$ cat src/rtl/uart_tx_arbiter.sv
// Round-robin arbiter sharing one UART transmitter among NUM_REQ byte producers.
// Optional source-ID header per byte; watchdog aborts a transfer with no txdone.
module uart_tx_arbiter #(
  parameter int NUM_REQ = 4,
  parameter int SEND_ID = 0,
  parameter int TIMEOUT_CYC = 200000,
  localparam int ID_W = $clog2(NUM_REQ)
) (
  input  logic                 clk,
  input  logic                 rst_n,
  input  logic [NUM_REQ-1:0]   req,
  input  logic [8*NUM_REQ-1:0] req_data,
  output logic [NUM_REQ-1:0]   ack,
  output logic                 err,
  output logic                 busy,
  output logic [ID_W-1:0]      grant_id,
  output logic                 uart_start,
  output logic [7:0]           uart_txin,
  input  logic                 uart_txdone
);

  localparam int CNT_W = (TIMEOUT_CYC > 2) ? $clog2(TIMEOUT_CYC) : 1;
  localparam logic [CNT_W-1:0] CNT_LAST =
    CNT_W'((TIMEOUT_CYC > 0) ? TIMEOUT_CYC - 1 : 0);
  localparam logic [ID_W-1:0] LAST_RST = ID_W'(NUM_REQ - 1);

  typedef enum logic [1:0] {
    S_IDLE,
    S_START,
    S_WAIT,
    S_ACK
  } state_e;

  state_e           state_q, state_d;
  logic [ID_W-1:0]  grant_q, grant_d;
  logic [ID_W-1:0]  last_q, last_d;
  logic [7:0]       data_q, data_d;
  logic [7:0]       txin_q, txin_d;
  logic             hdr_q, hdr_d;
  logic             err_q, err_d;
  logic [CNT_W-1:0] cnt_q, cnt_d;
  logic             txd_q, txd_d;

  logic             found;
  logic [ID_W-1:0]  win;
  logic [ID_W-1:0]  cand;
  logic [7:0]       pay;

  always_comb begin
    found = 1'b0;
    win   = '0;
    cand  = '0;
    for (int k = 1; k <= NUM_REQ; k++) begin
      cand = ID_W'((int'(last_q) + k) % NUM_REQ);
      if (!found && req[cand]) begin
        found = 1'b1;
        win   = cand;
      end
    end
  end

  assign pay = req_data[{win, 3'b000} +: 8];

  always_comb begin
    state_d = state_q;
    grant_d = grant_q;
    last_d  = last_q;
    data_d  = data_q;
    txin_d  = txin_q;
    hdr_d   = hdr_q;
    err_d   = err_q;
    cnt_d   = cnt_q;
    txd_d   = uart_txdone;
    unique case (state_q)
      S_IDLE: begin
        if (found) begin
          state_d = S_START;
          grant_d = win;
          data_d  = pay;
          err_d   = 1'b0;
          hdr_d   = (SEND_ID != 0);
          txin_d  = (SEND_ID != 0) ? (8'hA0 | 8'(win)) : pay;
        end
      end
      S_START: begin
        state_d = S_WAIT;
        cnt_d   = '0;
        // A txdone level left high by the previous byte must not count
        txd_d   = 1'b1;
      end
      S_WAIT: begin
        if (uart_txdone && !txd_q) begin
          if (hdr_q) begin
            hdr_d   = 1'b0;
            txin_d  = data_q;
            state_d = S_START;
          end else begin
            state_d = S_ACK;
          end
        end else if (TIMEOUT_CYC != 0) begin
          if (cnt_q == CNT_LAST) begin
            err_d   = 1'b1;
            state_d = S_ACK;
          end else begin
            cnt_d = cnt_q + 1'b1;
          end
        end
      end
      S_ACK: begin
        last_d  = grant_q;
        state_d = S_IDLE;
      end
      default: state_d = S_IDLE;
    endcase
  end

  always_ff @(posedge clk or negedge rst_n) begin
    if (!rst_n) begin
      state_q <= S_IDLE;
      grant_q <= '0;
      last_q  <= LAST_RST;
      data_q  <= 8'h00;
      txin_q  <= 8'h00;
      hdr_q   <= 1'b0;
      err_q   <= 1'b0;
      cnt_q   <= '0;
      txd_q   <= 1'b0;
    end else begin
      state_q <= state_d;
      grant_q <= grant_d;
      last_q  <= last_d;
      data_q  <= data_d;
      txin_q  <= txin_d;
      hdr_q   <= hdr_d;
      err_q   <= err_d;
      cnt_q   <= cnt_d;
      txd_q   <= txd_d;
    end
  end

  always_comb begin
    ack = '0;
    if (state_q == S_ACK) ack[grant_q] = 1'b1;
  end

  assign err        = (state_q == S_ACK) && err_q;
  assign busy       = (state_q != S_IDLE);
  assign uart_start = (state_q == S_START);
  assign grant_id   = grant_q;
  assign uart_txin  = txin_q;

endmodule

$ cat config.mk
export PLATFORM = ihp-sg13g2
export DESIGN_NAME = uart_tx_arbiter
export DESIGN_NICKNAME = d
export VERILOG_FILES = /design/src/rtl/uart_tx_arbiter.sv
export SDC_FILE = /design/constraint.sdc
export NUM_CORES = 1
export LEC_CHECK = 0
export BUFFER_PORTS_ARGS = -buffer_cell sg13g2_buf_2
export CAP_MARGIN = 5
export CORE_MARGIN = 20
export CORE_UTILIZATION = 54
export CTS_CLUSTER_SIZE = 5
export DETAILED_ROUTE_END_ITERATION = 6
export PLACE_DENSITY = 0.81
export SYNTH_ARGS = -nofsm -noshare
export SYNTH_HDL_FRONTEND = slang
export SYNTH_SLANG_ARGS = --single-unit
$ cat constraint.sdc
create_clock -name clk -period 1.26 [get_ports clk]
set_input_delay 0.252 -clock clk [delete_from_list [all_inputs] [get_ports clk]]
set_output_delay 0.252 -clock clk [all_outputs]
set_load 0.1 [all_outputs]
Word-level counts from Yosys, hierarchy flattened
Cells that the tools add are included.
Storage, ports and cells
  flip-flop bits (word level): 43
  input port bits: 39
  output and inout bits: 17
  logic and storage cells: 90
Operators by class
  add/subtract/negate cells: 5
  magnitude comparators: 6
  equal/unequal tests: 11
  shift-type cells: 1
  mux-type cells: 38
  reductions and logical operators: 20
Operators with widths (count)
  18-bit two-way mux: 2
  18-bit one-hot mux with 2 select lines: 1
  32-bit by 6-bit indexed part select with 8-bit output: 1
  8-bit two-way mux: 3
  18-bit by 1-bit adder with 18-bit output, second input constant: 1
  18-bit == test, second input constant: 1
  2-bit two-way mux: 8
  8-bit one-hot mux with 2 select lines: 1
  2-bit by 3-bit < comparator with 1-bit output, second input constant: 5
  1-bit two-way mux: 14
  2-bit inequality test, second input constant: 6
  1-bit binary-select mux with 2-bit select: 4
  2-bit one-hot mux with 4 select lines: 1
  4-bit AND reduction: 2
  1-bit logical AND: 6
  3-bit AND reduction: 2
  2-bit nonzero test: 3
  2-bit by 1-bit adder with 2-bit output, second input constant: 2
  2-bit adder, second input constant: 2
  2-bit == test, second input constant: 2
  1-bit logical NOT: 4
  4-bit two-way mux: 1
  1-bit one-hot mux with 2 select lines: 2
  2-bit AND reduction: 2
  other kinds (5): 5

Depth between registers and ports, before layout
Gate-level depths: netlist of run 1.
  word-level depth: 16
  gate-level depth with buffers: 7
  depth with buffers taken out: 5

Worst setup path after synthesis of run 1
OpenSTA, ideal clock, no wires.
  path kind: register to output
  from: register grant_q[1], in the netlist grant_id[1]
  to: output port ack[2]
  arrival time: 1.549 ns
  data required time: 1.008 ns
  slack: -0.541 ns
  stages on the path, launching flop included: 3
  buffers on the path: 0
  cells stage by stage: dfrbpq_1 > inv_1 > nor3_1
Between the ends
  longest elaborated chain between the ends: 5
  elaborated cells on any way between the ends: 6
  those cells by class: order compare: 2; mux: 3; reduce/logical: 1
Ends and longest elaborated chain
  start: declaration: RTL line 35  | logic [ID_W-1:0] grant_q, grant_d;
  start signal: assignment: RTL line 130  | grant_q <= grant_d;
  2-bit by 3-bit < comparator with 1-bit output (implied by the code) or 2-bit by 1-bit >= comparator with 1-bit output (tied branches): RTL line 143  | if (state_q == S_ACK) ack[grant_q] = 1'b1;
  1-bit logical AND (implied by the code): RTL line 143
  1-bit two-way mux (implied by the code): RTL line 143
  1-bit demux with 2-bit select *: RTL line 143
  4-bit two-way mux *: RTL line 143
  end: declaration: RTL line 13  | output logic [NUM_REQ-1:0] ack,
Every way passes the cells marked *; elsewhere a longest branch is shown, timed or not.

Final worst setup path of run 1
  from: register state_q[0]
  to: output port ack[0]
Between the ends
  longest elaborated chain between the ends: 2
Ends and longest elaborated chain
  start: declaration: RTL line 34  | state_e state_q, state_d;
  start signal: assignment: RTL line 129  | state_q <= state_d;
  2-bit == test: RTL line 143
  4-bit two-way mux: RTL line 143
Every way passes these cells.

==> results.toml, run 1 <==
[drt]
initialDrtViolationCount = 131
wirelength_mm = 8.05
vias_per_cell = 5.74
post_drt_wl_per_cell_um = 22.8
dr_wl_metal3_mm = 3.23
ant_nets = 0
metal2_length_mm = 4.68
firstDrtPassIters = 4
drc = 0
vias = 2027
wl_metal4_um = 145

[setup_path]
critPathSlowestCell = "dfrbpq_1"
cp.required_ps = 1010
cp-end-kind = "output pin"
cp_max_fo = 6
timing.critical_path.buf_inv = 1
path_cells = "nand2_2 > nor3_2 > buf_2"
slowest_delay_ps = 230
arrival_ps = 930
start_kind = "flip-flop"
crit_type = "flip-flop to output pin"
cpLargestDelayFamily = "simple AND/OR/NAND/NOR gates"

[power]
power_frac_clock_pct = 11.5
p_comb_share_pct = 46.3
power.leakage_uw = 0.165
p_switching_uw = 1850
swShare_pct = 39.2
power_uw = 4710
power.density_mw_per_mm2 = 963
intPower_uw = 2870
ir_drop_uv = 10100
power_frac_seq_pct = 42.1

[cts]
cts_buffers = 9
cts_root_buffer = "buf_4"
path_clk_slew_ps = 40
clock_path_buffers = 2
clock_sinks = 34
cts.htree.levels = 3
insertion_delay_ps = 220
cts_tree = "built"

[placed_design]
place_area_mm2 = 0.00466
io_buffers = 55
place_ws_ps = -35.3
globalplace.congestion = 0.507
dp_hpwl_mm = 6.43

[timing]
setup_viol = 0
period_needed_ps = 1180
rsz0062_at_grt = "false"
timing.final.ws_setup_ps = 80.8
drv_fanout = 0
max_freq_mhz = 848
maxSlewViolCount = 0
fin_skew_ps = 7.51
worst_hold_slack_ps = 208
slew-limit-headroom_pct = 90.7
post-route-period-util_pct = 93.6
worst_pin_slew_ps = 233
hold_viol = 0

[floorplanning]
taps = 0
core_area_mm2 = 0.00711
die_w_um = 126
die_area_mm2 = 0.0159
start_util_pct = 56.3
pin_count = 56
placementRows = 22
die_y_um = 126

[min_path]
hold_path.class = "primary input to flip-flop"

[status]
status = "complete, no violations"

[logic_synthesis]
ys_seq_elements = 34
syn_inst = 258
synth_top_area_share_pct = 41.6
avgSynthCellArea_um2 = 15.5
synth-seq-area-share_pct = 41.6
synthFlopType = "dfrbpq_1"
synthTopCellsByArea = "dfrbpq_1 (42%), mux2_1 (13%), nand3_1 (9.1%)"
yosys-top-cells-count = "nand3_1 (40), dfrbpq_1 (34), mux2_1 (28)"
synth_cell_type_count = 30
yosys_warnings = 1
synth_most_common_cell = "nand3_1"
synth_top_cell_by_area = "dfrbpq_1"
synth_nets = 297
synthesis.area_mm2 = 0.00400

[finish]
syn_to_final_growth_pct = 22.4
drive_gt1_share_pct = 24.1
design_area_mm2 = 0.00490
antenna_cells = 0
seq_area_mm2 = 0.00167
multi_input_area_mm2 = 0.00214
final_nets = 388
final_util_pct = 68.9
nFillCells = 358

[grt]
overflow = 0
grt_pass1_vias = 2057
antenna_found_initial = 0
grt_usage_pct = 7.05
grt_max_degree = 9
grt_pass1_wl_mm = 12.7

[flow_run]
cap_violations = 0
==> metrics by stage <==
step | instances | setup TNS, ps
after detailed placement | 333 | -167
after CTS | 348 | 0
final | 353 | 0
after global routing | 353 | 0
after global placement | 333 | 0
after floorplan | 258 | 0
==> logic make-up (layout without fill, tap and decap cells) <==
family | Yosys count | in the layout | share of synthesized area [%]
XOR/XNOR | 2 | 2 | 0.726
flip-flops | 34 | 34 | 41.6
multiplexers | 28 | 28 | 12.7
AO/OA/AOI/OAI | 13 | 13 | 3.36
AND/OR/NAND/NOR | 151 | 151 | 35.8
buffers and inverters | 30 | 125 | 5.81
==> placed cells by master, fill, tap and decap left out, types with 6 or more instances in the layout <==
master	Yosys	layout
nand2_1	16	15
buf_1	4	31
nor3_1	10	6
inv_1	16	22
nand3_1	40	40
nand4_1	7	7
buf_4	2	13
dfrbpq_1	34	32
buf_2	7	58
and2_1	6	6
nand3b_1	16	16
o21ai_1	6	6
and3_1	6	6
mux2_1	28	28
nor2_1	24	22
nand2b_1	9	9
==> layout make-up <==
cell class	count	share of cell area, %
Timing Repair Buffer	94	17.0
Clock buffer	9	2.67
Multi-Input combinational cell	194	43.8
Sequential cell	34	34.1
Clock inverter	6	0.667
Inverter	16	1.78
==> path summary, 6_finish.rpt <==
path	startpoint	end	slack [ps]	cells past startpoint
max in group asynchronous	rst_n	grant_id[0]	600	3
min reg2reg	err_q	err_q	310	2
min in group asynchronous	rst_n	uart_txin[2]	280	1
max	state_q[0]	ack[0]	80	3
min	uart_txdone	txd_q	210	2
max reg2reg	cnt_q[0]	cnt_q[17]	80	5
==> layer usage <==
metal	global-route usage [%]	part of all wire, %
Metal2	19.1	58
Metal3	10.3	40
Metal4	0	1.8
Metal5	0	0
==> sequential cells by signal (all words and copies together) (netlist names) <==
signal and flops:
cnt_q 18, uart_txin 8, grant_id 2, last_q 2, state_q 2, err_q 1, txd_q 1
==> worst register-to-register path: stages (launching register included) <==
cell and delay (ps):
dfrbpq_1 240, and3_1 180, nand3_1 130, nor4_1 200, nand3_1 150, mux2_1 170
==> power by group through the flow <==
stage | clock network (µW) | logic, µW | registers, µW
floorplan | 0 | 1210 | 2470
global placement | 0 | 2120 | 1990
detailed placement | 0 | 2170 | 2000
CTS | 559 | 2170 | 1990
global route | 605 | 2330 | 2010
finish | 544 | 2180 | 1990
==> timing repair <==
action / 4_1_cts / 5_1_grt
hold endpoints to repair: 0 / 0
hold buffers: 0 / 0
endpoints found under the setup margin: 4 / 11
gates resized for setup: 1 / 5
setup buffers: 0 / 5
pin swaps: 0 / 3
(Power assumes the default switching activity.)
==> run 2, diff against run 1 <==
--- a/config.mk
+++ b/config.mk
@@ -8,10 +8,9 @@
 export BUFFER_PORTS_ARGS = -buffer_cell sg13g2_buf_2
 export CAP_MARGIN = 5
 export CORE_MARGIN = 20
-export CORE_UTILIZATION = 54
+export CORE_UTILIZATION = 40
 export CTS_CLUSTER_SIZE = 5
 export DETAILED_ROUTE_END_ITERATION = 6
-export PLACE_DENSITY = 0.81
 export SYNTH_ARGS = -nofsm -noshare
 export SYNTH_HDL_FRONTEND = slang
 export SYNTH_SLANG_ARGS = --single-unit
==> constraint.sdc (replaced) <==
create_clock -name clk -period 1.26 [get_ports clk]
set_input_delay 0.189 -clock clk [delete_from_list [all_inputs] [get_ports clk]]
set_output_delay 0.189 -clock clk [all_outputs]
set_load 0.1 [all_outputs]
==> results.toml, run 2 (same netlist as run 1, synthesis figures left out) <==
[power]
power.leakage_uw = 0.305
ir_drop_uv = 14500
power.density_mw_per_mm2 = 960

[setup_path]
cp_max_fo = 5
arrival_ps = 1260
r2r_start = "last_q[0]"
r2r_slack_ps = 100
critPathLaunch = "last_q[0]"
path_cells = "and2_1 > a221oi_1 > buf_2 > buf_2 > buf_1 > nand3b_1 > mux2_1 > nand3_1"
cp_common_cell = "buf_2"
cpLargestDelayFamily = "buffers and inverters"
critPathSlowestCell = "dfrbpq_1"
cp.required_ps = 1360
cp-end-kind = "flip-flop"
start_kind = "flip-flop"
crit_type = "flip-flop to flip-flop"
slowest_delay_ps = 200
timing.critical_path.buf_inv = 3

[grt]
grt_max_degree = 9
antenna_found_initial = 0
grt_usage_pct = 5.85
overflow = 0
grt_pass1_wl_mm = 12.8
grt_pass1_vias = 2170

[drt]
initialDrtViolationCount = 80
wl_metal4_um = 203
drc = 0
metal2_length_mm = 3.99
ant_nets = 0
vias = 2054
wirelength_mm = 8.02
vias_per_cell = 5.85
firstDrtPassIters = 4
post_drt_wl_per_cell_um = 22.8
dr_wl_metal3_mm = 3.83

[timing]
setup_viol = 0
fin_skew_ps = 4.23
max_freq_mhz = 862
finalSetupTns_ps = 0
worst_pin_slew_ps = 226
worst_hold_slack_ps = 130
post-route-period-util_pct = 92.0
maxSlewViolCount = 0
drv_fanout = 0
period_needed_ps = 1160
slew-limit-headroom_pct = 91.0
hold_viol = 0
rsz0062_at_grt = "false"

[finish]
largest_reg_flops = 18
final_nets = 386
syn_to_final_growth_pct = 21.3
final_cell_mix = "buf_2 (66), nand3_1 (40), dfrbpq_1 (32)"
layout.cells.non_filler = 351
final_util_pct = 51.4
nFillCells = 567
drive_gt1_share_pct = 24.8
layout_commonest_cell = "buf_2"
antenna_cells = 0
top_register = "cnt_q"

[floorplanning]
die_area_mm2 = 0.0196
pin_count = 56
core_area_mm2 = 0.00943
die_y_um = 140
taps = 0
die_w_um = 140
placementRows = 25
start_util_pct = 42.4

[cts]
cts_buffers = 9
cts.htree.levels = 3
insertion_delay_ps = 220
clock_path_buffers = 2
cts_tree = "built"
ctsHoldBuffers = 0
path_clk_slew_ps = 40
clock_sinks = 34
cts_root_buffer = "buf_4"

[placed_design]
dp.cells = 335
globalplace.congestion = 0.582
dp_hpwl_mm = 6.51
io_buffers = 55

[min_path]
hold_path.class = "primary input to flip-flop"
hold_path_startpoint = "uart_txdone"

[flow_run]
cap_violations = 0

[status]
status = "complete, no violations"
-- run 2: cell count changes in the layout (fill, tap and decap cells not counted) --
cell	previous run	this run
nor4_2	1	2
buf_4	13	9
nor4_1	4	3
buf_1	31	26
nor2_1	22	24
nor2_2	2	0
buf_2	58	66
buf_8	1	0
-- run 2: power breakdown --
group	switching (µW)	internal, µW	total, µW
clock	264	276	539
sequential	138	1840	1980
combinational	1410	724	2140
total	1820	2840	4660
-- run 2: path summary, 6_finish.rpt --
| check | to | cells past startpoint |
|---|---|---|
| max | uart_txin[0] | 8 |
| min | txd_q | 2 |
| max reg2reg | uart_txin[0] | 8 |
| min reg2reg | err_q | 2 |
| max in group asynchronous | cnt_q[11] | 2 |
| min in group asynchronous | uart_txin[3] | 1 |
-- run 2: worst reg2reg max path, stage by stage, from the launching register on --
cell	delay, ps
dfrbpq_1	200
and2_1	90
a221oi_1	160
buf_2	110
buf_2	100
buf_1	110
nand3b_1	90
mux2_1	110
nand3_1	70
-- run 2: routing by layer --
metal / part of all wire, % / vias up / track usage [%]
Metal4: 2.5 / 0 / 0
Metal2: 50 / 911 / 13.9
Metal1: - / 1107 / -
Metal3: 48 / 36 / 9.95
Metal5: 0 / - / 0
-- run 2: final cells by class --
cell class,instances,area [µm²],area share [%]
inverters,16,87.1,1.79
clock inverters,6,32.7,0.673
repair buffers,92,787,16.2
clock buffers,9,131,2.69
flip-flops and latches,34,1670,34.4
multi-input cells,194,2150,44.2
-- run 2: through the flow --
stage	power [µW]	instance area, µm²	setup slack (ps)
after detailed placement	4130	4660	-56.6
after CTS	4680	4820	7.72
after global placement	4090	4650	52.2
final	4660	4850	101
after floorplan	3680	4040	-18.9
after global routing	4910	4850	1.85
-- run 2: timing repair --
item | in CTS | in global routing
setup buffers | 0 | 1
resized for setup | 0 | 5
endpoints found under the setup margin | 0 | 9
==> run 3, diff against run 2 <==
--- a/config.mk
+++ b/config.mk
@@ -11,6 +11,7 @@
 export CORE_UTILIZATION = 40
 export CTS_CLUSTER_SIZE = 5
 export DETAILED_ROUTE_END_ITERATION = 6
+export PLACE_DENSITY = 0.6
 export SYNTH_ARGS = -nofsm -noshare
 export SYNTH_HDL_FRONTEND = slang
 export SYNTH_SLANG_ARGS = --single-unit
==> results.toml, run 3 (same netlist as run 1, synthesis figures left out) <==
[status]
status = "complete, no violations"

[setup_path]
critPathLaunch = "cnt_q[8]"
setup.worst_path.end = "cnt_q[16]"
cp.depth = 5
cp.required_ps = 1370
cp_common_cell = "nor4_2"
slowest_delay_ps = 270
path_cells = "nor2b_1 > nand4_1 > nor4_2 > nor4_2 > mux2_1"
start_kind = "flip-flop"
r2r_start = "cnt_q[8]"
timing.rr.end = "cnt_q[16]"
cp-end-kind = "flip-flop"
cpLargestDelayFamily = "simple AND/OR/NAND/NOR gates"
timing.critical_path.buf_inv = 0
crit_type = "flip-flop to flip-flop"
critPathSlowestCell = "nor4_2"
r2r_slack_ps = 70
arrival_ps = 1300
r2r_cells = 5
cp_max_fo = 4

[floorplanning]
die_area_mm2 = 0.0196
die_w_um = 140
taps = 0
start_util_pct = 42.4
placementRows = 25
pin_count = 56
die_y_um = 140
core_area_mm2 = 0.00943

[drt]
wl_metal4_um = 131
metal2_length_mm = 4.79
vias = 2060
post_drt_wl_per_cell_um = 24.7
initialDrtViolationCount = 121
drc = 0
firstDrtPassIters = 4
dr_wl_metal3_mm = 3.75
wirelength_mm = 8.66
ant_nets = 0
vias_per_cell = 5.87

[timing]
post-route-period-util_pct = 94.6
setup_viol = 0
period_needed_ps = 1190
rsz0062_at_grt = "false"
maxSlewViolCount = 0
fin_skew_ps = 7.52
worst_hold_slack_ps = 136
slew-limit-headroom_pct = 89.8
hold_viol = 0
timing.final.ws_setup_ps = 68.1
worst_pin_slew_ps = 256
finalSetupTns_ps = 0
drv_fanout = 0
max_freq_mhz = 839

[power]
intPower_uw = 2970
ir_drop_uv = 11500
p_comb_share_pct = 47.3
swShare_pct = 38.5
power.density_mw_per_mm2 = 973
power_frac_clock_pct = 11.6
power.leakage_uw = 0.298
power_frac_seq_pct = 41.1
p_switching_uw = 1870

[grt]
grt_usage_pct = 6.18
antenna_found_initial = 0
grt_max_degree = 9
overflow = 0
grt_pass1_vias = 2181
grt_pass1_wl_mm = 13.7

[finish]
final_nets = 385
design_area_mm2 = 0.00497
top_register = "cnt_q"
largest_reg_flops = 18
syn_to_final_growth_pct = 24.3
final_cell_mix = "buf_2 (58), nand3_1 (40), dfrbpq_1 (30)"
layout_commonest_cell = "buf_2"
drive_gt1_share_pct = 25.9
antenna_cells = 0

[cts]
path_clk_slew_ps = 50
insertion_delay_ps = 220
cts.htree.levels = 3
clock_sinks = 34
cts_tree = "built"
clock_path_buffers = 2
ctsHoldBuffers = 0
cts_buffers = 9
cts_root_buffer = "buf_4"

[placed_design]
place_area_mm2 = 0.00476
io_buffers = 55
dp_hpwl_mm = 6.91
globalplace.congestion = 0.507
place_ws_ps = 2.93

[flow_run]
cap_violations = 0

[min_path]
hold_path.class = "primary input to flip-flop"
==> run 3: worst register-to-register path, delay by kind of cell (launching register included) <==
| kind | cells | stage delay (ps) |
|---|---|---|
| simple gates | 4 | 710 |
| flops | 1 | 220 |
| mux | 1 | 160 |
==> run 3: layer usage <==
metal	global-route usage (%)	part of all wire [%]	up-vias
Metal1	-	-	1112
Metal2	16.1	55	926
Metal3	9.49	43	22
Metal4	0	1.5	0
Metal5	0	0	-
==> run 3: power groups by stage <==
stage	Combinational (µW)	Sequential (µW)	Clock, µW
floorplan	1200	2470	0
global placement	2260	2000	0
detailed placement	2290	2000	0
CTS	2290	1980	573
global route	2440	2020	619
finish	2290	1990	560
==> run 3: per-stage QoR <==
| stage | util (%) | total power, µW | std cells |
|---|---|---|---|
| finish | 52.7 | 4840 | 351 |
| global route | 52.7 | 5080 | 351 |
| CTS | 52.3 | 4850 | 350 |
| detailed placement | 50.5 | 4290 | 334 |
| global placement | 50.5 | 4260 | 334 |
| floorplan | - | 3680 | 258 |
==> run 3: worst min path at each step <==
stage,startpoint,to,slack (ps),cells past startpoint
2_1_floorplan,err_q,err_q,270,2
6_report,uart_txdone,txd_q,140,2
5_1_grt,uart_txdone,txd_q,120,2
3_5_place_dp,err_q,err_q,290,2
3_3_place_gp,err_q,err_q,290,2
4_1_cts,uart_txdone,txd_q,120,2
==> run 3: cell type report <==
cell class	instances	area, µm²
clock buffers	10	138
clock inverters	6	32.7
fillers	578	4460
inverters	16	87.1
multi-input cells	194	2160
flip-flops and latches	34	1670
repair buffers	91	885
==> run 3: repair_timing <==
item	4_1_cts	5_1_grt
setup buffers	0	1
setup endpoints to repair	0	11
gates resized for setup	0	6
